## src/rtl/rv_inst_encoder.sv

```systemverilog
// rv_inst_encoder: assembles RV32I instruction words from symbolic requests
// and queues them in a small output FIFO. Rejected requests raise a
// one-cycle error pulse instead of being queued.
// Build option: define ENCODER_RANGE_CHECK_EN to range-check immediates and
// the alignment of branch/jump offsets; otherwise immediates are truncated.
module rv_inst_encoder #(
  parameter int DEPTH = 4
) (
  input  logic                     clk,
  input  logic                     rst_n,
  input  logic                     in_valid,
  output logic                     in_ready,
  input  logic [4:0]               in_op,
  input  logic [4:0]               in_rd,
  input  logic [4:0]               in_rs1,
  input  logic [4:0]               in_rs2,
  input  logic [31:0]              in_imm,
  output logic                     out_valid,
  input  logic                     out_ready,
  output logic [31:0]              out_inst,
  output logic                     err_valid,
  output logic [1:0]               err_code,
  output logic [$clog2(DEPTH):0]   count
);

  localparam int PW = $clog2(DEPTH);
  localparam int CW = PW + 1;

  localparam logic [1:0] ERR_NONE  = 2'd0;
  localparam logic [1:0] ERR_OP    = 2'd1;
  localparam logic [1:0] ERR_RANGE = 2'd2;
  localparam logic [1:0] ERR_ALIGN = 2'd3;

  logic [31:0]   mem_q [DEPTH];
  logic [31:0]   mem_d [DEPTH];
  logic [PW-1:0] wr_ptr_q, wr_ptr_d;
  logic [PW-1:0] rd_ptr_q, rd_ptr_d;
  logic [CW-1:0] count_q, count_d;
  logic          err_valid_q, err_valid_d;
  logic [1:0]    err_code_q, err_code_d;

  logic [31:0]   enc_word;
  logic [1:0]    enc_err;
  logic [2:0]    f3;
  logic [6:0]    f7;
  logic          push, pop, accept;

  // funct3/funct7 selection shared by the R, I, S and B formats
  always_comb begin
    f3 = 3'b000;
    case (in_op)
      5'd5, 5'd12, 5'd19:        f3 = 3'b001;
      5'd15, 5'd17:              f3 = 3'b010;
      5'd4, 5'd11, 5'd20:        f3 = 3'b100;
      5'd6, 5'd7, 5'd13, 5'd14,
      5'd21:                     f3 = 3'b101;
      5'd3, 5'd10:               f3 = 3'b110;
      5'd2, 5'd9:                f3 = 3'b111;
      default:                   f3 = 3'b000;
    endcase
    f7 = (in_op == 5'd1 || in_op == 5'd7 || in_op == 5'd14) ? 7'b0100000 : 7'b0000000;
  end

  // Field-packing mux and (optionally) immediate legality check
  always_comb begin
    enc_word = '0;
    enc_err  = ERR_NONE;
    case (in_op)
      5'd0, 5'd1, 5'd2, 5'd3, 5'd4, 5'd5, 5'd6, 5'd7:
        enc_word = {f7, in_rs2, in_rs1, f3, in_rd, 7'b0110011};
      5'd8, 5'd9, 5'd10, 5'd11, 5'd15, 5'd16: begin
        enc_word = {in_imm[11:0], in_rs1, f3, in_rd,
                    (in_op == 5'd15) ? 7'b0000011 :
                    (in_op == 5'd16) ? 7'b1100111 : 7'b0010011};
`ifdef ENCODER_RANGE_CHECK_EN
        if (!(&in_imm[31:11] || ~|in_imm[31:11])) enc_err = ERR_RANGE;
`endif
      end
      5'd12, 5'd13, 5'd14: begin
        enc_word = {f7, in_imm[4:0], in_rs1, f3, in_rd, 7'b0010011};
`ifdef ENCODER_RANGE_CHECK_EN
        if (|in_imm[31:5]) enc_err = ERR_RANGE;
`endif
      end
      5'd17: begin
        enc_word = {in_imm[11:5], in_rs2, in_rs1, f3, in_imm[4:0], 7'b0100011};
`ifdef ENCODER_RANGE_CHECK_EN
        if (!(&in_imm[31:11] || ~|in_imm[31:11])) enc_err = ERR_RANGE;
`endif
      end
      5'd18, 5'd19, 5'd20, 5'd21: begin
        enc_word = {in_imm[12], in_imm[10:5], in_rs2, in_rs1, f3,
                    in_imm[4:1], in_imm[11], 7'b1100011};
`ifdef ENCODER_RANGE_CHECK_EN
        if (in_imm[0])                                    enc_err = ERR_ALIGN;
        else if (!(&in_imm[31:12] || ~|in_imm[31:12]))   enc_err = ERR_RANGE;
`endif
      end
      5'd22: begin
        enc_word = {in_imm[31:12], in_rd, 7'b0110111};
`ifdef ENCODER_RANGE_CHECK_EN
        if (|in_imm[11:0]) enc_err = ERR_RANGE;
`endif
      end
      5'd23: begin
        enc_word = {in_imm[20], in_imm[10:1], in_imm[11], in_imm[19:12],
                    in_rd, 7'b1101111};
`ifdef ENCODER_RANGE_CHECK_EN
        if (in_imm[0])                                    enc_err = ERR_ALIGN;
        else if (!(&in_imm[31:20] || ~|in_imm[31:20]))   enc_err = ERR_RANGE;
`endif
      end
      default: enc_err = ERR_OP;
    endcase
  end

  assign in_ready  = (count_q != CW'(DEPTH));
  assign out_valid = (count_q != '0);
  assign out_inst  = mem_q[rd_ptr_q];
  assign count     = count_q;
  assign err_valid = err_valid_q;
  assign err_code  = err_code_q;

  assign accept = in_valid && in_ready;
  assign push   = accept && (enc_err == ERR_NONE);
  assign pop    = out_valid && out_ready;

  // FIFO pointer/occupancy update and error pulse generation
  always_comb begin
    mem_d    = mem_q;
    wr_ptr_d = wr_ptr_q;
    rd_ptr_d = rd_ptr_q;
    count_d  = count_q;
    if (push) begin
      mem_d[wr_ptr_q] = enc_word;
      wr_ptr_d        = wr_ptr_q + PW'(1);
    end
    if (pop) rd_ptr_d = rd_ptr_q + PW'(1);
    if (push && !pop)      count_d = count_q + CW'(1);
    else if (!push && pop) count_d = count_q - CW'(1);
    err_valid_d = accept && (enc_err != ERR_NONE);
    err_code_d  = err_valid_d ? enc_err : ERR_NONE;
  end

  // State registers; reset clears the queue, storage and any pending error
  always_ff @(posedge clk) begin
    if (!rst_n) begin
      for (int i = 0; i < DEPTH; i++) mem_q[i] <= '0;
      wr_ptr_q    <= '0;
      rd_ptr_q    <= '0;
      count_q     <= '0;
      err_valid_q <= 1'b0;
      err_code_q  <= ERR_NONE;
    end else begin
      mem_q       <= mem_d;
      wr_ptr_q    <= wr_ptr_d;
      rd_ptr_q    <= rd_ptr_d;
      count_q     <= count_d;
      err_valid_q <= err_valid_d;
      err_code_q  <= err_code_d;
    end
  end

endmodule

```

## config.mk

```make
export PLATFORM = asap7
export DESIGN_NAME = rv_inst_encoder
export DESIGN_NICKNAME = d
export VERILOG_FILES = /design/src/rtl/rv_inst_encoder.sv
export SDC_FILE = /design/constraint.sdc
export NUM_CORES = 1
export LEC_CHECK = 0
export BUFFER_PORTS_ARGS = -buffer_cell BUFx2_ASAP7_75t_R
export CORE_MARGIN = 0.75
export CORE_UTILIZATION = 60
export CORNER = TC
export CTS_BUF_LIST = BUFx2_ASAP7_75t_R
export DETAILED_ROUTE_END_ITERATION = 10
export PLACE_DENSITY = 0.91
export SYNTH_ARGS = -nofsm -noshare
export SYNTH_HDL_FRONTEND = slang
export SYNTH_SLANG_ARGS = --single-unit
```

## constraint.sdc

```tcl
# times in ps, capacitances in fF
create_clock -name clk -period 340 [get_ports clk]
set_clock_uncertainty 10 [all_clocks]
set_input_delay 17 -clock clk [delete_from_list [all_inputs] [get_ports clk]]
set_output_delay 17 -clock clk [all_outputs]
set_load 1 [all_outputs]
```

## asap7_excerpts/config.mk

```make
# From asap7/config.mk (excerpt)
# The design's config.mk overrides what is set with ?=.
export DONT_USE_CELLS          = *x1p*_ASAP7* *xp*_ASAP7*
export DONT_USE_CELLS          += SDF* ICG*
export PLACE_DENSITY ?= 0.60
export MIN_ROUTING_LAYER       ?= M2
export MIN_CLK_ROUTING_LAYER   ?= M4
export MAX_ROUTING_LAYER       ?= M7
```

## asap7_excerpts/tech.lef

```lef
# From asap7/lef/asap7_tech_1x_201209.lef (excerpt)
LAYER M1
  TYPE ROUTING ;
  DIRECTION VERTICAL ;
  PITCH 0.036 ;
  WIDTH 0.018 ;
END M1
LAYER M2
  TYPE ROUTING ;
  DIRECTION HORIZONTAL ;
  WIDTH 0.018 ;
  PITCH 0.045 0.036 ;
END M2
LAYER M3
  TYPE ROUTING ;
  DIRECTION VERTICAL ;
  PITCH 0.036 ;
  WIDTH 0.018 ;
END M3
LAYER M4
  TYPE ROUTING ;
  DIRECTION HORIZONTAL ;
  PITCH 0.048 ;
  WIDTH 0.024 ;
END M4
LAYER M5
  TYPE ROUTING ;
  DIRECTION VERTICAL ;
  PITCH 0.048 ;
  WIDTH 0.024 ;
END M5
LAYER M6
  TYPE ROUTING ;
  DIRECTION HORIZONTAL ;
  PITCH 0.064 ;
  WIDTH 0.032 ;
END M6
LAYER M7
  TYPE ROUTING ;
  DIRECTION VERTICAL ;
  PITCH 0.064 ;
  WIDTH 0.032 ;
  TYPE ROUTING ;
  DIRECTION VERTICAL ;
END M7
# From asap7/lef/asap7sc7p5t_28_R_1x_220121a.lef (excerpt)
SITE asap7sc7p5t
  CLASS CORE ;
  SIZE 0.054 BY 0.270 ;
END asap7sc7p5t
```

## asap7_excerpts/setRC.tcl

```tcl
# From asap7/setRC.tcl (excerpt)
# Resistance in kohm and capacitance in fF, per um of wire. Final timing uses extracted values instead.
set_layer_rc -layer M2 -resistance 4.62311E-02 -capacitance 1.84542E-01
set_layer_rc -layer M3 -resistance 3.63251E-02 -capacitance 1.53955E-01
set_layer_rc -layer M4 -resistance 2.03083E-02 -capacitance 1.89434E-01
set_layer_rc -layer M5 -resistance 1.93005E-02 -capacitance 1.71593E-01
set_layer_rc -layer M6 -resistance 1.18619E-02 -capacitance 1.76146E-01
set_layer_rc -layer M7 -resistance 1.25311E-02 -capacitance 1.47030E-01
set_wire_rc -signal -resistance 3.23151E-02 -capacitance 1.73323E-01
set_wire_rc -clock -resistance 5.13971E-02 -capacitance 1.44549E-01
```

## asap7_excerpts/cells.lib

```liberty
/* Parts of the Liberty data used for synthesis and timing (excerpt, values as in the source). It
   holds, for a selection of cell families, the type with the most total area after synthesis of run
   1. Some cells of the worst setup path after synthesis of run 1 are included. Delay tables are
   given for some arcs of that path, cut to the rows and columns near its slews and loads. Where
   several tables fit an arc's edges, the slowest sets its delay; tables that set no delay on this
   path are left out. The other tables are samples, cut to their first index points. All files have
   the units and conditions of the first. Everything else is left out. */
/* asap7/lib/NLDM/asap7sc7p5t_AO_RVT_TT_nldm_211120.lib.gz */
library (asap7sc7p5t_AO_RVT_TT_nldm_211120) {
  delay_model : table_lookup;
  capacitive_load_unit (1,ff);
  leakage_power_unit : "1pW";
  time_unit : "1ps";
  voltage_unit : "1V";
  input_threshold_pct_fall : 50;
  input_threshold_pct_rise : 50;
  nom_temperature : 25;
  nom_voltage : 0.7;
  output_threshold_pct_fall : 50;
  output_threshold_pct_rise : 50;
  slew_lower_threshold_pct_fall : 10;
  slew_lower_threshold_pct_rise : 10;
  slew_upper_threshold_pct_fall : 90;
  slew_upper_threshold_pct_rise : 90;
  operating_conditions (PVT_0P7V_25C) {
    process : 1;
    temperature : 25;
    voltage : 0.7;
  }
  lu_table_template (delay_template_7x7_x1) {
    variable_1 : input_net_transition;
    variable_2 : total_output_net_capacitance;
  }
  cell (AOI21x1_ASAP7_75t_R) {
    area : 0.11664;
    pin (Y) {
      direction : output;
      function : "(!A1 * !B) + (!A2 * !B)";
      timing () {
        related_pin : "B";
        timing_sense : negative_unate;
        timing_type : combinational;
        when : "(A1 * !A2)";
        cell_fall (delay_template_7x7_x1) {
          index_1 ("40, 80");
          index_2 ("0.36, 0.72");
          values ( \
            "12.1319, 14.1958", \
            "15.9794, 18.7919" \
          );
        }
      }
    }
    pin (A1) {
      direction : input;
      capacitance : 1.11252;
      rise_capacitance : 1.09883;
      fall_capacitance : 1.11252;
    }
    pin (A2) {
      direction : input;
      capacitance : 0.963289;
      rise_capacitance : 0.963289;
      fall_capacitance : 0.962465;
    }
    pin (B) {
      direction : input;
      capacitance : 1.13437;
      rise_capacitance : 1.13437;
      fall_capacitance : 1.1324;
    }
  }
}
/* asap7/lib/NLDM/asap7sc7p5t_OA_RVT_TT_nldm_211120.lib.gz */
library (asap7sc7p5t_OA_RVT_TT_nldm_211120) {
  lu_table_template (delay_template_7x7_x1) {
    variable_1 : input_net_transition;
    variable_2 : total_output_net_capacitance;
  }
  power_lut_template (power_template_7x7_x1) {
    variable_1 : input_transition_time;
    variable_2 : total_output_net_capacitance;
  }
  cell (OA211x2_ASAP7_75t_R) {
    area : 0.11664;
    leakage_power () {
      value : 158.446;
    }
    pin (Y) {
      direction : output;
      function : "(A1 * B * C) + (A2 * B * C)";
      timing () {
        related_pin : "B";
        timing_sense : positive_unate;
        timing_type : combinational;
        when : "(A1 * A2 * C)";
        cell_fall (delay_template_7x7_x1) {
          index_1 ("10, 20");
          index_2 ("1.44, 2.88, 5.76");
          values ( \
            "36.8354, 40.8781, 47.2683", \
            "40.1358, 44.159, 50.5925" \
          );
        }
      }
      internal_power () {
        related_pin : "C";
        when : "(!A1 * A2 * B)";
        rise_power (power_template_7x7_x1) {
          index_1 ("5, 10, 20");
          index_2 ("1.44, 2.88");
          values ( \
            "0.182451, 0.188444", \
            "0.18054, 0.186668", \
            "0.179179, 0.184837" \
          );
        }
      }
    }
    pin (A1) {
      direction : input;
      capacitance : 0.488092;
      rise_capacitance : 0.483123;
      fall_capacitance : 0.488092;
    }
    pin (A2) {
      direction : input;
      capacitance : 0.516908;
      rise_capacitance : 0.516651;
      fall_capacitance : 0.516908;
    }
    pin (B) {
      direction : input;
      capacitance : 0.393812;
      rise_capacitance : 0.393812;
      fall_capacitance : 0.387549;
    }
    pin (C) {
      direction : input;
      capacitance : 0.404454;
      rise_capacitance : 0.404454;
      fall_capacitance : 0.395856;
    }
  }
}
/* asap7/lib/NLDM/asap7sc7p5t_SEQ_RVT_TT_nldm_220123.lib */
library (asap7sc7p5t_SEQ_RVT_TT_nldm_220123) {
  power_lut_template (passive_power_template_7x1) {
    variable_1 : input_transition_time;
  }
  cell (DFFHQNx1_ASAP7_75t_R) {
    area : 0.2916;
    leakage_power () {
      value : 229.737;
    }
    pin (QN) {
      direction : output;
      function : "IQN";
    }
    pin (CLK) {
      direction : input;
      capacitance : 0.474736;
      rise_capacitance : 0.474467;
      fall_capacitance : 0.474736;
      internal_power () {
        when : "(!D * !QN)";
        fall_power (passive_power_template_7x1) {
          index_1 ("5, 10, 20");
          values ( \
            "0.573837, 0.570405, 0.564506" \
          );
        }
      }
    }
    pin (D) {
      direction : input;
      capacitance : 0.558822;
      rise_capacitance : 0.558822;
      fall_capacitance : 0.555706;
    }
    ff (IQN,IQNN) {
      clocked_on : "CLK";
      next_state : "!D";
    }
  }
}
/* asap7/lib/NLDM/asap7sc7p5t_SIMPLE_RVT_TT_nldm_211120.lib.gz */
library (asap7sc7p5t_SIMPLE_RVT_TT_nldm_211120) {
  lu_table_template (delay_template_7x7_x1) {
    variable_1 : input_net_transition;
    variable_2 : total_output_net_capacitance;
  }
  cell (AND2x2_ASAP7_75t_R) {
    area : 0.08748;
    pin (Y) {
      direction : output;
      function : "(A * B)";
      timing () {
        related_pin : "B";
        timing_sense : positive_unate;
        timing_type : combinational;
        cell_fall (delay_template_7x7_x1) {
          index_1 ("10, 20");
          index_2 ("1.44, 2.88, 5.76");
          values ( \
            "20.6979, 23.8095, 29.1045", \
            "24.3725, 27.4639, 32.7735" \
          );
        }
      }
    }
    pin (A) {
      direction : input;
      capacitance : 0.483326;
      rise_capacitance : 0.483326;
      fall_capacitance : 0.470103;
    }
    pin (B) {
      direction : input;
      capacitance : 0.526322;
      rise_capacitance : 0.526025;
      fall_capacitance : 0.526322;
    }
  }
  cell (NAND2x1_ASAP7_75t_R) {
    area : 0.08748;
    leakage_power () {
      value : 91.2355;
    }
    pin (Y) {
      direction : output;
      function : "(!A) + (!B)";
    }
    pin (A) {
      direction : input;
      capacitance : 0.990183;
      rise_capacitance : 0.990183;
      fall_capacitance : 0.953971;
    }
    pin (B) {
      direction : input;
      capacitance : 0.990331;
      rise_capacitance : 0.988843;
      fall_capacitance : 0.990331;
    }
  }
  cell (NOR2x1_ASAP7_75t_R) {
    area : 0.08748;
    pin (Y) {
      direction : output;
      function : "(!A * !B)";
      timing () {
        related_pin : "B";
        timing_sense : negative_unate;
        timing_type : combinational;
        cell_rise (delay_template_7x7_x1) {
          index_1 ("10, 20");
          index_2 ("0.72, 1.44, 2.88");
          values ( \
            "9.71345, 12.7294, 18.3724", \
            "12.2779, 15.8252, 21.623" \
          );
        }
      }
    }
    pin (A) {
      direction : input;
      capacitance : 1.00136;
      rise_capacitance : 0.963743;
      fall_capacitance : 1.00136;
    }
    pin (B) {
      direction : input;
      capacitance : 1.01718;
      rise_capacitance : 1.01718;
      fall_capacitance : 1.01471;
    }
  }
}
```

* After elaboration in Yosys (flattened, before gate mapping)
Memories as Yosys holds them, arrays and structs flattened.
Index checks and enable logic that the tools add are counted.
** Storage, ports and cells
- Register bits :: 138
- Bits in read-only memories :: 96
- Bits of input ports :: 56
- Output and inout port bits :: 40
- Memories kept :: 1
** Memory list
- (name not given) :: words 32, width 3, read ports 1, clocked after memory_dff 0, write ports 0, line 51 : case (in_op)
** Operators by class
- Add/sub/neg operators :: 4
- Magnitude comparators :: 3
- Eq/ne operators :: 24
- Mux-type cells :: 13
- Bitwise logic cells :: 2
- Reductions and logical operators :: 22
** Operators by type and width (count)
- $pmux W32 S7 :: 1
- $bwmux W128 :: 1
- $mux W32 :: 3
- $bmux W32 S2 :: 1
- $demux W32 S2 :: 1
- $eq A5 B4 Y1 const B :: 8
- $eq A5 B5 Y1 const B :: 8
- $reduce_or A24 Y1 :: 1
- $eq A5 B3 Y1 const B :: 4
- $mux W7 :: 2
- $eq A5 B2 Y1 const B :: 2
- $reduce_or A8 Y1 :: 1
- $logic_and A1 B1 Y1 :: 7
- $ge A3 B3 Y1 const B :: 2
- $mux W3 :: 2
- $mux W6 :: 1
- $not A2 Y3 :: 2
- $reduce_or A6 Y1 :: 1
- $eq A5 B1 Y1 const B :: 1
- $logic_not A5 Y1 :: 1
- $add A2 B1 Y2 const B :: 2
- $reduce_bool A2 Y1 :: 2
- $reduce_or A4 Y1 :: 1
- $add A3 B1 Y3 const B :: 1
- 10 further kinds :: 12

* Depth between registers and ports, before layout
Gate-level depths: netlist of run 1.
- Depth after elaboration :: 9
- Gate-level depth with buffers :: 8

* Worst setup path before layout of run 1
Ideal clock, no wire load.
- Kind :: flip-flop to flip-flop
- Start :: register wr_ptr_q[0]
- End :: register mem_q[2] in the netlist's numbering
- Library setup time :: 20.4 ps
- Arrival time :: 244.5 ps
- Required time :: 309.6 ps
- Slack :: 65.1 ps
- Stages on the path, launching flop included :: 8
- Cell sequence :: DFFHQNx1 -> AOI21x1 -> OA211x2 -> BUFx3 -> AND2x2 -> NOR2x1 -> BUFx3 -> AO32x1
** On the way
- Longest elaborated chain between the ends :: 6
- Elaborated cells on any way between the ends :: 7
- Those cells by class :: order compare: 2; mux: 3; bitwise: 1; reduce/logical: 1
** Ends and longest elaborated chain
- start: declaration :: line 36 : logic [PW-1:0] wr_ptr_q, wr_ptr_d;
- start signal: assignment :: line 156 : wr_ptr_q <= wr_ptr_d;
- $not A2 Y3 (not written as such) * :: line 135 : mem_d[wr_ptr_q] = enc_word;
- $ge A3 B3 Y1 (not written as such) / $lt A3 B1 Y1 (equally long branches) :: line 135
- $logic_and A1 B1 Y1 (not written as such) :: line 135
- $mux W32 (not written as such) :: line 135
- $demux W32 S2 * :: line 135
- $bwmux W128 * :: line 135
- end signal: assignment :: line 155 : mem_q <= mem_d;
- end: declaration :: line 34 : logic [31:0] mem_q [DEPTH];
Mark *: on every way between the ends. The rest lies on a longest branch, timed or not.
A chain may end at the register's enable or synchronous reset.

* Worst setup path in the final report of run 1
- Start :: register rd_ptr_q[0]
- End :: output port out_inst[2]
** On the way
- Longest elaborated chain between the ends :: 4
** Ends and longest elaborated chain
- start: declaration :: line 37 : logic [PW-1:0] rd_ptr_q, rd_ptr_d;
- start signal: assignment :: line 157 : rd_ptr_q <= rd_ptr_d;
- $not A2 Y3 (not written as such) :: line 119 : assign out_inst = mem_q[rd_ptr_q];
- $bmux W32 S2 :: line 119
- $mux W32 (not written as such) (2 in series) :: line 119
- end: declaration :: line 20 : output logic [31:0] out_inst,
No other way between the ends. The select of a mux whose other input is x is not followed.

* The excerpt's cells in the synthesized netlist of run 1
** Cells by type
- DFFHQNx1 :: count 133, area of all instances 38.783 um^2
- OA211x2 :: count 125, area of all instances 14.580 um^2
- NAND2x1 :: count 122, area of all instances 10.673 um^2
- NOR2x1 :: count 37, area of all instances 3.237 um^2
- AND2x2 :: count 16, area of all instances 1.400 um^2
- AOI21x1 :: count 8, area of all instances 0.933 um^2
- other types (28) :: count 342, area of all instances 31.347 um^2
- total :: count 783, area of all instances 100.952 um^2

* Slew, load and delay along the worst setup path after synthesis of run 1
Ideal clock, no wire load.
** Launch
- Kind :: flip-flop to flip-flop
- Launch clock arrival :: 0.0 ps
** Arcs
- DFFHQNx1 :: timing arc CLK to QN, edge in and out rise to rise, slew at the input 0.0 ps, output load 6.92 fF, cell delay 76.0 ps, output arrival 76.0 ps
- AOI21x1 :: timing arc B to Y, edge in and out rise to fall, slew at the input 70.4 ps, output load 0.39 fF, cell delay 15.3 ps, output arrival 91.3 ps
- OA211x2 :: timing arc B to Y, edge in and out fall to fall, slew at the input 19.3 ps, output load 0.63 fF, cell delay 37.6 ps, output arrival 128.9 ps
- BUFx3 :: timing arc A to Y, edge in and out fall to fall, slew at the input 12.8 ps, output load 5.18 fF, cell delay 24.6 ps, output arrival 153.5 ps
- AND2x2 :: timing arc B to Y, edge in and out fall to fall, slew at the input 16.2 ps, output load 1.60 fF, cell delay 23.3 ps, output arrival 176.9 ps
- NOR2x1 :: timing arc B to Y, edge in and out fall to rise, slew at the input 11.3 ps, output load 1.89 fF, cell delay 14.9 ps, output arrival 191.8 ps
- BUFx3 :: timing arc A to Y, edge in and out rise to rise, slew at the input 29.5 ps, output load 4.12 fF, cell delay 27.1 ps, output arrival 218.9 ps
- AO32x1 :: timing arc B1 to Y, edge in and out rise to rise, slew at the input 16.8 ps, output load 0.56 fF, cell delay 25.6 ps, output arrival 244.5 ps
** End of the path
- Arrival time :: 244.5 ps
- Required time :: 309.6 ps
- Slack :: 65.1 ps

==> flow_metrics.py, run 1 <==
metrics = {
    "layout": {
        "number_of_non_filler_instances_in_the_completed_layout": 1093,
        "fraction_of_layout_instances_using_a_drive_strength_above_1": 0.480,
        "antenna_cells": 0,
        "finalNetCount": 1042,
        "postLayoutCoreUtil": 0.737,
        "area_growth_pct": 20.0,
    },
    "grt": {
        "grt_util_all_layers": 0.130,
        "grt_start_max_net_pins": 81,
        "global_route_wire_length_before_repair_um": 3530,
        "global_route.overflow_total": 0,
        "first_global_vias": 7430,
    },
    "sta": {
        "setup_viol": 13,
        "final_max_slew_viol_count": 0,
        "worst_slack_ps": -6.25,
        "highest_attainable_clock_frequency_mhz": 2890,
        "rsz_0062_raised_after_global_routing": "yes",
        "max_slew.worst_pin.slew_ps": 112,
        "layout_worst_path_cycle_share": 1.02,
        "finalCriticalPeriod_ps": 346,
        "timing.final.hold_violations": 0,
        "slew_headroom": 0.651,
    },
    "clocking": {
        "clock_sinks": 133,
        "clock_tree_from_tritoncts": "built",
        "clock_tree.htree_level_count": 4,
        "cts.reportedPaths.clkPinSlew_ps": 39,
        "cts_buffers": 17,
        "worst_skew_pair.late_latency_ps": 85,
        "cts_root_buffer": "BUFx2_ASAP7_75t_R",
        "clock_tree.buffer_depth": 2,
    },
    "synthesis": {
        "synth_area_per_cell_um2": 0.129,
        "synthDominantAreaCellType": "DFFHQNx1_ASAP7_75t_R",
        "synth_top_cell_area_share": 0.384,
        "synth.net_count": 839,
        "yosysSeqAreaShare": 0.384,
        "postSynth.topFlopCell": "DFFHQNx1_ASAP7_75t_R",
        "syn-instance-count": 783,
        "synth_most_common_cell": "DFFHQNx1_ASAP7_75t_R",
        "ys_ff_latch": 133,
        "synth.top_cells.by_area": "DFFHQNx1_ASAP7_75t_R, OA211x2_ASAP7_75t_R, NAND2x1_ASAP7_75t_R",
        "commonest_cells_in_the_netlist": "DFFHQNx1_ASAP7_75t_R, OA211x2_ASAP7_75t_R, NAND2x1_ASAP7_75t_R",
        "async_flop_share": 0,
        "syn-cell-area_um2": 101,
        "ys_types": 34,
        "synthesis.yosys.warnings": 1,
    },
    "worst_setup_path": {
        "reg2regPathDepth": 6,
        "critPathLaunchType": "flop",
        "crit_required_ps": 313,
        "crit_arrival_ps": 319,
        "critPathKind": "reg2out",
        "critical_path.max_fanout": 6,
        "endpoint_kind": "output port",
    },
    "routing": {
        "wl_per_cell_um": 2.23,
        "routed-via-count": 8420,
        "route.detailed.vias_per_inst": 7.70,
        "drc": 0,
        "drtPass1Iterations": 4,
        "antenna_violating_nets_post_route": 0,
        "initialDrtViolationCount": 280,
        "finalWirelength_um": 2440,
    },
    "power_and_ir_drop": {
        "leakagePower_nw": 117,
        "power.ir.vdd_worst_mv": 2.65,
        "cellPowerDensity_mw_per_mm2": 8570,
    },
    "die": {
        "io_pins": 96,
        "design.core.area_um2": 164,
        "area_enclosed_by_the_die_boundary_um2": 209,
        "dieWidth_um": 14.5,
        "die_h_um": 14.5,
        "floorplan.initialDensity": 0.614,
        "rows": 47,
    },
    "worst_hold_path": {
        "timing.hold.worst_path_depth": 5,
        "timing.hold.worst.class": "in2reg",
    },
    "run_status": {
        "outcome": "finished, violations left",
        "violations": "setup timing",
    },
    "place": {
        "port_buffers": 94,
        "cells_after_dpl": 914,
        "detailed_place_hpwl_um": 1330,
        "place_congestion": 0.605,
    },
    "job": {
        "drv.max_cap_violation_count": 0,
    },
}
[repair_timing]
item	CTS	global route
pin swaps	0	3
gates cloned	0	9
gates resized for setup	13	30
setup endpoints to repair	32	32
hold endpoints to repair	115	12
setup buffers	0	3
hold buffers	126	9
[placed cells by master, fill, tap and decap left out, types with 6 or more instances in the layout]
cell                  Yosys  routed
AO22x1_ASAP7_75t_R        9       9
AO21x1_ASAP7_75t_R       81      81
INVx1_ASAP7_75t_R        82      81
NAND2x1_ASAP7_75t_R     122     118
NOR2x1_ASAP7_75t_R       37      37
BUFx2_ASAP7_75t_R        45     234
BUFx6f_ASAP7_75t_R        4      10
AND3x1_ASAP7_75t_R       16      16
DFFHQNx1_ASAP7_75t_R    133     132
AO32x1_ASAP7_75t_R       16      16
AOI21x1_ASAP7_75t_R       8       8
BUFx3_ASAP7_75t_R        14      19
OA211x2_ASAP7_75t_R     125     125
AO221x1_ASAP7_75t_R       8       8
INVx2_ASAP7_75t_R         0       7
AND2x2_ASAP7_75t_R       16      16
AO22x2_ASAP7_75t_R       20      20
OA21x2_ASAP7_75t_R        6       6
[layer usage]
metal / wire (um) / track usage
M6: 0 / 0
M4: 341 / 0.0307
M3: 1220 / 0.264
M7: 0 / 0
M5: 88 / 0.0402
M2: 787 / 0.298
[registers in the layout, indices dropped and copies added (netlist names)]
name	flops
count	3
err_code	1
err_valid	1
mem_q	124
rd_ptr_q	2
wr_ptr_q	2
[worst paths after layout]
path	startpoint	to	slack, ps
worst min-delay path	in_imm[28]	mem_q[92]	8
worst max-delay path	rd_ptr_q[0]	out_inst[2]	-6
worst max register to register	count[0]	mem_q[3]	15
worst min register to register	mem_q[97]	mem_q[97]	43
[layout make-up]
class                           count  area (um^2)
Multi-Input combinational cell    493         51.5
Fill cell                         640         43.3
Sequential cell                   133         38.8
Timing Repair Buffer              258         22.1
Inverter                           82         3.62
Tap cell                           94         2.74
Clock buffer                       17         1.24
Clock inverter                     15         1.14
Tie cell                            1       0.0437
[where the power goes]
part | total [W] | leakage [nW] | switching [W] | internal [W]
clock | 0.000252 | 2.39 | 0.000184 | 0.0000678
sequential | 0.000510 | 29.5 | 0.0000187 | 0.000491
combinational | 0.000277 | 85.4 | 0.000132 | 0.000144
[per-stage QoR]
step	hold slack, ps	setup TNS [ps]	power (W)	worst slack (ps)	instance area (um^2)
floorplan	9.05	0	0.000707	65.1	101
global placement	32.0	0	0.000740	48.1	105
detailed placement	32.5	0	0.000742	42.0	105
CTS	0.0180	-1.59	0.000996	-0.957	117
global route	0.223	-354	0.00106	-17.1	121
finish	8.33	-28.3	0.00104	-6.25	121
[cells by family after synthesis]
kind of cell | count (synthesis) | share of synthesized area
adder cells (fa/ha/maj) | 1 | 0.00130
other | 1 | 0.000433
buffers and inverters | 156 | 0.107
AO/OA/AOI/OAI | 281 | 0.313
XOR/XNOR | 5 | 0.00794
flip-flops | 133 | 0.384
AND/OR/NAND/NOR | 206 | 0.186
[critical path, cell delays in order (launching register included)]
cell and delay (ps):
DFFHQNx3_ASAP7_75t_R 89, BUFx6f_ASAP7_75t_R 31, BUFx10_ASAP7_75t_R 28, OA211x2_ASAP7_75t_R 31, AO21x1_ASAP7_75t_R 27, BUFx2_ASAP7_75t_R 23
No activity file was read; power rests on OpenSTA's default activity.
==> run 2, diff against run 1 <==
Settings changed: CORE_UTILIZATION 60 to 54, PLACE_DENSITY 0.91 to 0.87.
Clock period 340 ps to 280 ps, I/O delays scaled along.
==> run 2 against run 1 <==
- combinational power is 23% higher
- clock-buffer cell count is 5 higher
- critical path type unchanged
- first-iteration DRC count is 13% lower
- via count is 0.29% higher
- the run still ends with setup timing unresolved
- setup slack worse by 44 ps
==> flow_metrics.py, run 2 (synthesized netlist as in run 1, its figures left out) <==
metrics = {
    "run_status": {
        "outcome": "finished, violations left",
        "violations": "setup timing",
    },
    "worst_setup_path": {
        "critPathBufInv": 3,
        "slowest_stage": "DFFHQNx3_ASAP7_75t_R",
        "critical-path-max-stage-delay_ps": 77,
        "worst_path_cell_trace": "BUFx12f, BUFx10, NAND2x1, OA211x2, AO21x1, BUFx2",
        "crit_family": "flip-flops",
        "crit_required_ps": 256,
        "crit_arrival_ps": 306,
        "endpoint_kind": "output port",
        "critical_path.max_fanout": 6,
        "critPathKind": "reg2out",
        "timing.rr.start": "count[0]",
        "setup.worst_path.start": "rd_ptr_q[0]",
        "critPathLaunchType": "flop",
        "setup.reg_to_reg.worst_slack_ps": 8,
    },
    "sta": {
        "finalCriticalPeriod_ps": 330,
        "rsz_0062_raised_after_global_routing": "yes",
        "layout_worst_path_cycle_share": 1.18,
        "setup_viol": 32,
        "highest_attainable_clock_frequency_mhz": 3030,
        "slew_headroom": 0.690,
        "final_max_slew_viol_count": 0,
        "timing.final.hold_violations": 0,
        "max_slew.worst_pin.slew_ps": 99.1,
        "worst_slack_ps": -50.3,
    },
    "worst_hold_path": {
        "timing.hold.worst.class": "in2reg",
        "hold_path_startpoint": "in_imm[13]",
    },
    "place": {
        "placed_cell_area_um2": 108,
        "cells_after_dpl": 942,
        "port_buffers": 94,
        "dp_slack_ps": 18.4,
        "place_congestion": 0.566,
        "detailed_place_hpwl_um": 1420,
    },
    "layout": {
        "n_fill_cell": 822,
        "area_growth_pct": 21.4,
        "largest_register_ffs": 124,
        "registers.top_by_ff_count": "mem_q",
        "fraction_of_layout_instances_using_a_drive_strength_above_1": 0.487,
        "finalInstanceArea_um2": 123,
        "layout_commonest_cell": "BUFx2_ASAP7_75t_R",
        "ff_latch_area_um2": 38.8,
        "multiInputGateArea_um2": 51.4,
        "layout.cells.most_common_list": "BUFx2_ASAP7_75t_R, DFFHQNx1_ASAP7_75t_R, OA211x2_ASAP7_75t_R",
        "number_of_non_filler_instances_in_the_completed_layout": 1116,
        "finalNetCount": 1060,
        "antenna_cells": 0,
    },
    "die": {
        "area_enclosed_by_the_die_boundary_um2": 230,
        "die_h_um": 15.2,
        "rows": 50,
        "floorplan.initialDensity": 0.547,
        "design.core.area_um2": 184,
        "dieWidth_um": 15.2,
        "io_pins": 96,
    },
    "power_and_ir_drop": {
        "power.ir.vdd_worst_mv": 3.22,
        "leakagePower_nw": 119,
        "cellPowerDensity_mw_per_mm2": 10100,
    },
    "routing": {
        "wl_per_cell_um": 2.13,
        "antenna_violating_nets_post_route": 0,
        "drc": 0,
        "finalWirelength_um": 2380,
        "drtPass1Iterations": 4,
        "route.detailed.vias_per_inst": 7.57,
        "routed-via-count": 8444,
        "initialDrtViolationCount": 243,
    },
    "clocking": {
        "cts_root_buffer": "BUFx2_ASAP7_75t_R",
        "clock_tree.htree_level_count": 4,
        "clock_tree.buffer_depth": 2,
        "cts_buffers": 17,
        "clock_sinks": 133,
        "clock_tree_from_tritoncts": "built",
        "cts.reportedPaths.clkPinSlew_ps": 35,
        "worst_skew_pair.late_latency_ps": 82,
    },
    "grt": {
        "grt_start_max_net_pins": 41,
        "global_route.overflow_total": 0,
        "grt_util_all_layers": 0.124,
        "global_route_wire_length_before_repair_um": 3670,
        "first_global_vias": 7656,
    },
    "job": {
        "drv.max_cap_violation_count": 0,
    },
}
==> run 2: cell count changes in the layout (fill, tap and decap cells not counted), sizes merged <==
| cell | previous run | this run |
|---|---|---|
| INV | 97 | 91 |
| BUF | 275 | 298 |
==> run 2: report_power, final <==
part	leakage (nW)	switching, W	internal (W)
Clock	1.99	0.000196	0.0000863
Combinational	87.3	0.000162	0.000178
Sequential	29.6	0.0000208	0.000597
Total	119	0.000379	0.000862
==> run 2: path summary, 6_finish.rpt <==
| check | cells past startpoint | end |
|---|---|---|
| hold / removal | 5 | mem_q[13] |
| hold reg to reg | 1 | mem_q[97] |
| setup reg to reg | 6 | mem_q[105] |
| setup / recovery | 6 | out_inst[12] |
==> run 2: routing by layer <==
metal,routed length (um),GRT usage,share of wire,vias to the layer above
M1,-,-,-,3172
M2,807,0.282,0.34,4530
M3,1220,0.257,0.51,668
M4,294,0.0293,0.12,74
M5,60,0.0329,0.025,0
M6,0,0,0,0
M7,0,0,0,-
==> run 2: cell type report <==
type,count,share of cell area
Tap cell,100,0.0238
Clock buffer,22,0.0131
Clock inverter,9,0.00440
Timing Repair Buffer,276,0.193
Inverter,82,0.0293
Tie cell,1,0.000357
Multi-Input combinational cell,493,0.420
Sequential cell,133,0.317
==> run 2: tightest hold or removal path: stages <==
cell and delay, ps:
BUFx2_ASAP7_75t_R 15, BUFx2_ASAP7_75t_R 17, AO22x1_ASAP7_75t_R 20, AO21x1_ASAP7_75t_R 28
AO22x2_ASAP7_75t_R 24
==> run 2: what timing repair did <==
| item | 4_1_cts | 5_1_grt |
|---|---|---|
| gates resized for setup | 32 | 14 |
| hold endpoints to repair | 112 | 17 |
| hold buffers | 125 | 6 |
| setup endpoints to repair | 32 | 51 |
| setup buffers | 4 | 1 |
| pin swaps | 0 | 0 |
| cloned | 4 | 4 |
==> run 2: through the flow <==
step | setup TNS (ps) | power [W] | util | hold WS, ps
5_1_grt | -1834 | 0.00127 | 0.664 | 0.267
3_3_place_gp | 0 | 0.000909 | 0.585 | 29.6
3_5_place_dp | 0 | 0.000913 | 0.585 | 30.1
2_1_floorplan | 0 | 0.000858 | - | 6.05
4_1_cts | -1384 | 0.00122 | 0.657 | 0.0490
6_report | -1478 | 0.00124 | 0.664 | 6.72
==> run 3, diff against run 2 <==
Settings changed: RECOVER_POWER set to 25.
==> run 3 against run 2 <==
- the run still ends with setup timing unresolved
- sequential power hardly changed
- die area stayed put
- flip-flop and latch count unchanged
- setup slack got worse by 0.42 ps
- via count rose by 0.33%
- combinational power barely moved
- sequential share of layout area grew 0.057 points
- critical endpoint unchanged
==> flow_metrics.py, run 3 (synthesized netlist as in run 1, its figures left out) <==
metrics = {
    "sta": {
        "rsz_0062_raised_after_global_routing": "yes",
        "setup_viol": 59,
        "finalCriticalPeriod_ps": 331,
        "slew_headroom": 0.673,
        "final_max_slew_viol_count": 0,
        "max_slew.worst_pin.slew_ps": 105,
        "highest_attainable_clock_frequency_mhz": 3020,
        "layout_worst_path_cycle_share": 1.18,
        "worst_slack_ps": -50.7,
        "hold_ws_ps": 7.13,
        "timing.final.hold_violations": 0,
    },
    "worst_setup_path": {
        "reg2regPathDepth": 6,
        "worst_r2r_endpoint": "mem_q[105]",
        "crit_arrival_ps": 307,
        "critPathKind": "reg2out",
        "timing.rr.start": "count[1]",
        "crit_family": "flip-flops",
        "timing.critical_path.depth": 6,
        "critical_path.max_fanout": 6,
        "critPathLaunchType": "flop",
        "critPathBufInv": 3,
        "setup.reg_to_reg.worst_slack_ps": -17,
        "slowest_stage": "DFFHQNx3_ASAP7_75t_R",
        "worst_path_cell_trace": "BUFx12f, BUFx10, NAND2x1, OA211x2, AO21x1, BUFx2",
        "crit_required_ps": 256,
        "endpoint_kind": "output port",
        "setup.worst_path.start": "rd_ptr_q[0]",
        "critical-path-max-stage-delay_ps": 77,
    },
    "clocking": {
        "cts.reportedPaths.clkPinSlew_ps": 34,
        "cts_root_buffer": "BUFx2_ASAP7_75t_R",
        "cts_buffers": 17,
        "clock_sinks": 133,
        "clock_tree_from_tritoncts": "built",
        "clock_tree.buffer_depth": 2,
        "clock_tree.htree_level_count": 4,
        "worst_skew_pair.late_latency_ps": 83,
    },
    "place": {
        "detailed_place_hpwl_um": 1420,
        "dp_slack_ps": 18.4,
        "place_congestion": 0.566,
        "port_buffers": 94,
        "placed_cell_area_um2": 108,
    },
    "routing": {
        "drtPass1Iterations": 4,
        "initialDrtViolationCount": 228,
        "drc": 0,
        "wl_per_cell_um": 2.13,
        "antenna_violating_nets_post_route": 0,
        "finalWirelength_um": 2380,
        "route.detailed.vias_per_inst": 7.59,
        "routed-via-count": 8472,
    },
    "job": {
        "drv.max_cap_violation_count": 0,
    },
    "layout": {
        "multiInputGateArea_um2": 51.3,
        "finalNetCount": 1060,
        "antenna_cells": 0,
        "layout.cells.most_common_list": "BUFx2_ASAP7_75t_R, DFFHQNx1_ASAP7_75t_R, OA211x2_ASAP7_75t_R",
        "largest_register_ffs": 124,
        "area_growth_pct": 21.2,
        "finalInstanceArea_um2": 122,
        "registers.top_by_ff_count": "mem_q",
        "layout_commonest_cell": "BUFx2_ASAP7_75t_R",
        "fraction_of_layout_instances_using_a_drive_strength_above_1": 0.486,
        "ff_latch_area_um2": 38.8,
        "n_fill_cell": 825,
    },
    "run_status": {
        "outcome": "finished, violations left",
        "violations": "setup timing",
    },
    "power_and_ir_drop": {
        "leakagePower_nw": 119,
        "switching_component_of_the_power_w": 0.000378,
        "comb_power_share": 0.273,
        "cellPowerDensity_mw_per_mm2": 10100,
        "power.ir.vdd_worst_mv": 3.21,
        "share_seq_of_total_power": 0.499,
        "pwr-share-clk": 0.228,
        "power.share.switching": 0.305,
        "internal-power_w": 0.000861,
    },
    "die": {
        "io_pins": 96,
        "dieWidth_um": 15.2,
        "design.core.area_um2": 184,
        "floorplan.initialDensity": 0.547,
        "rows": 50,
        "area_enclosed_by_the_die_boundary_um2": 230,
        "die_h_um": 15.2,
    },
    "grt": {
        "global_route_wire_length_before_repair_um": 3670,
        "grt_start_max_net_pins": 41,
        "first_global_vias": 7656,
        "global_route.overflow_total": 0,
        "grt_util_all_layers": 0.124,
    },
    "worst_hold_path": {
        "hold_path_startpoint": "in_imm[13]",
        "timing.hold.worst_path_depth": 5,
        "holdPathEnd": "mem_q[13]",
        "timing.hold.worst.class": "in2reg",
    },
}
## run 3: cell types whose count changed in the layout (fill, tap and decap cells not counted)
| cell | before | now |
|---|---|---|
| BUFx2_ASAP7_75t_R | 236 | 238 |
| BUFx3_ASAP7_75t_R | 38 | 37 |
| BUFx6f_ASAP7_75t_R | 11 | 10 |
| NAND3x1_ASAP7_75t_R | 1 | 2 |
| NAND3x2_ASAP7_75t_R | 2 | 1 |
## run 3: repair_timing
action	CTS	global route
gates cloned	4	4
resized for setup	32	14
setup buffers	4	1
pin swaps	0	0
hold buffers	125	6
setup endpoints to repair	32	51
hold endpoints to repair	112	17
## run 3: how the worst max path moves through the flow
stage,slack [ps],to
floorplan,5,mem_q[2]
global placement,20,mem_q[110]
detailed placement,18,mem_q[110]
CTS,-47,out_inst[22]
global route,-61,out_inst[22]
finish,-51,out_inst[12]
## run 3: metrics by stage
| stage | cells | total power, W | utilization | TNS, ps |
|---|---|---|---|---|
| 2_1_floorplan | 783 | 0.000858 | - | 0 |
| 3_3_place_gp | 942 | 0.000909 | 0.585 | 0 |
| 3_5_place_dp | 942 | 0.000913 | 0.585 | 0 |
| 4_1_cts | 1106 | 0.00122 | 0.657 | -1384 |
| 5_1_grt | 1116 | 0.00127 | 0.663 | -2266 |
| 6_report | 1116 | 0.00124 | 0.663 | -1709 |
## run 3: power groups by stage
stage / combinational, W / clock [W] / sequential (W)
after floorplan: 0.000218 / 0 / 0.000640
after global placement: 0.000267 / 0 / 0.000643
after detailed placement: 0.000270 / 0 / 0.000643
after CTS: 0.000324 / 0.000280 / 0.000617
after global routing: 0.000352 / 0.000299 / 0.000619
final: 0.000339 / 0.000282 / 0.000618
## run 3: worst register-to-register path, delay by kind of cell, from the launching register on
| kind | cells | stage delay (ps) |
|---|---|---|
| AND/OR/NAND/NOR | 3 | 92 |
| AO/OA/AOI/OAI | 2 | 79 |
| flip-flops | 1 | 62 |
| buffers and inverters | 1 | 50 |
## run 3: cell type report
cell class / instances / area share
multi-input combinational: 493 / 0.419
clock buffer: 22 / 0.0131
timing repair buffer: 276 / 0.192
sequential: 133 / 0.317
tie: 1 / 0.000358
clock inverter: 9 / 0.00441
tap: 100 / 0.0238
inverter: 82 / 0.0293
## run 3: routing by layer
metal / wire [um] / vias to the layer above / global-route usage
M7: 0 / - / 0
M5: 64 / 0 / 0.0329
M2: 793 / 4497 / 0.282
M6: 0 / 0 / 0
M4: 317 / 78 / 0.0293
M3: 1200 / 724 / 0.257
M1: - / 3173 / -
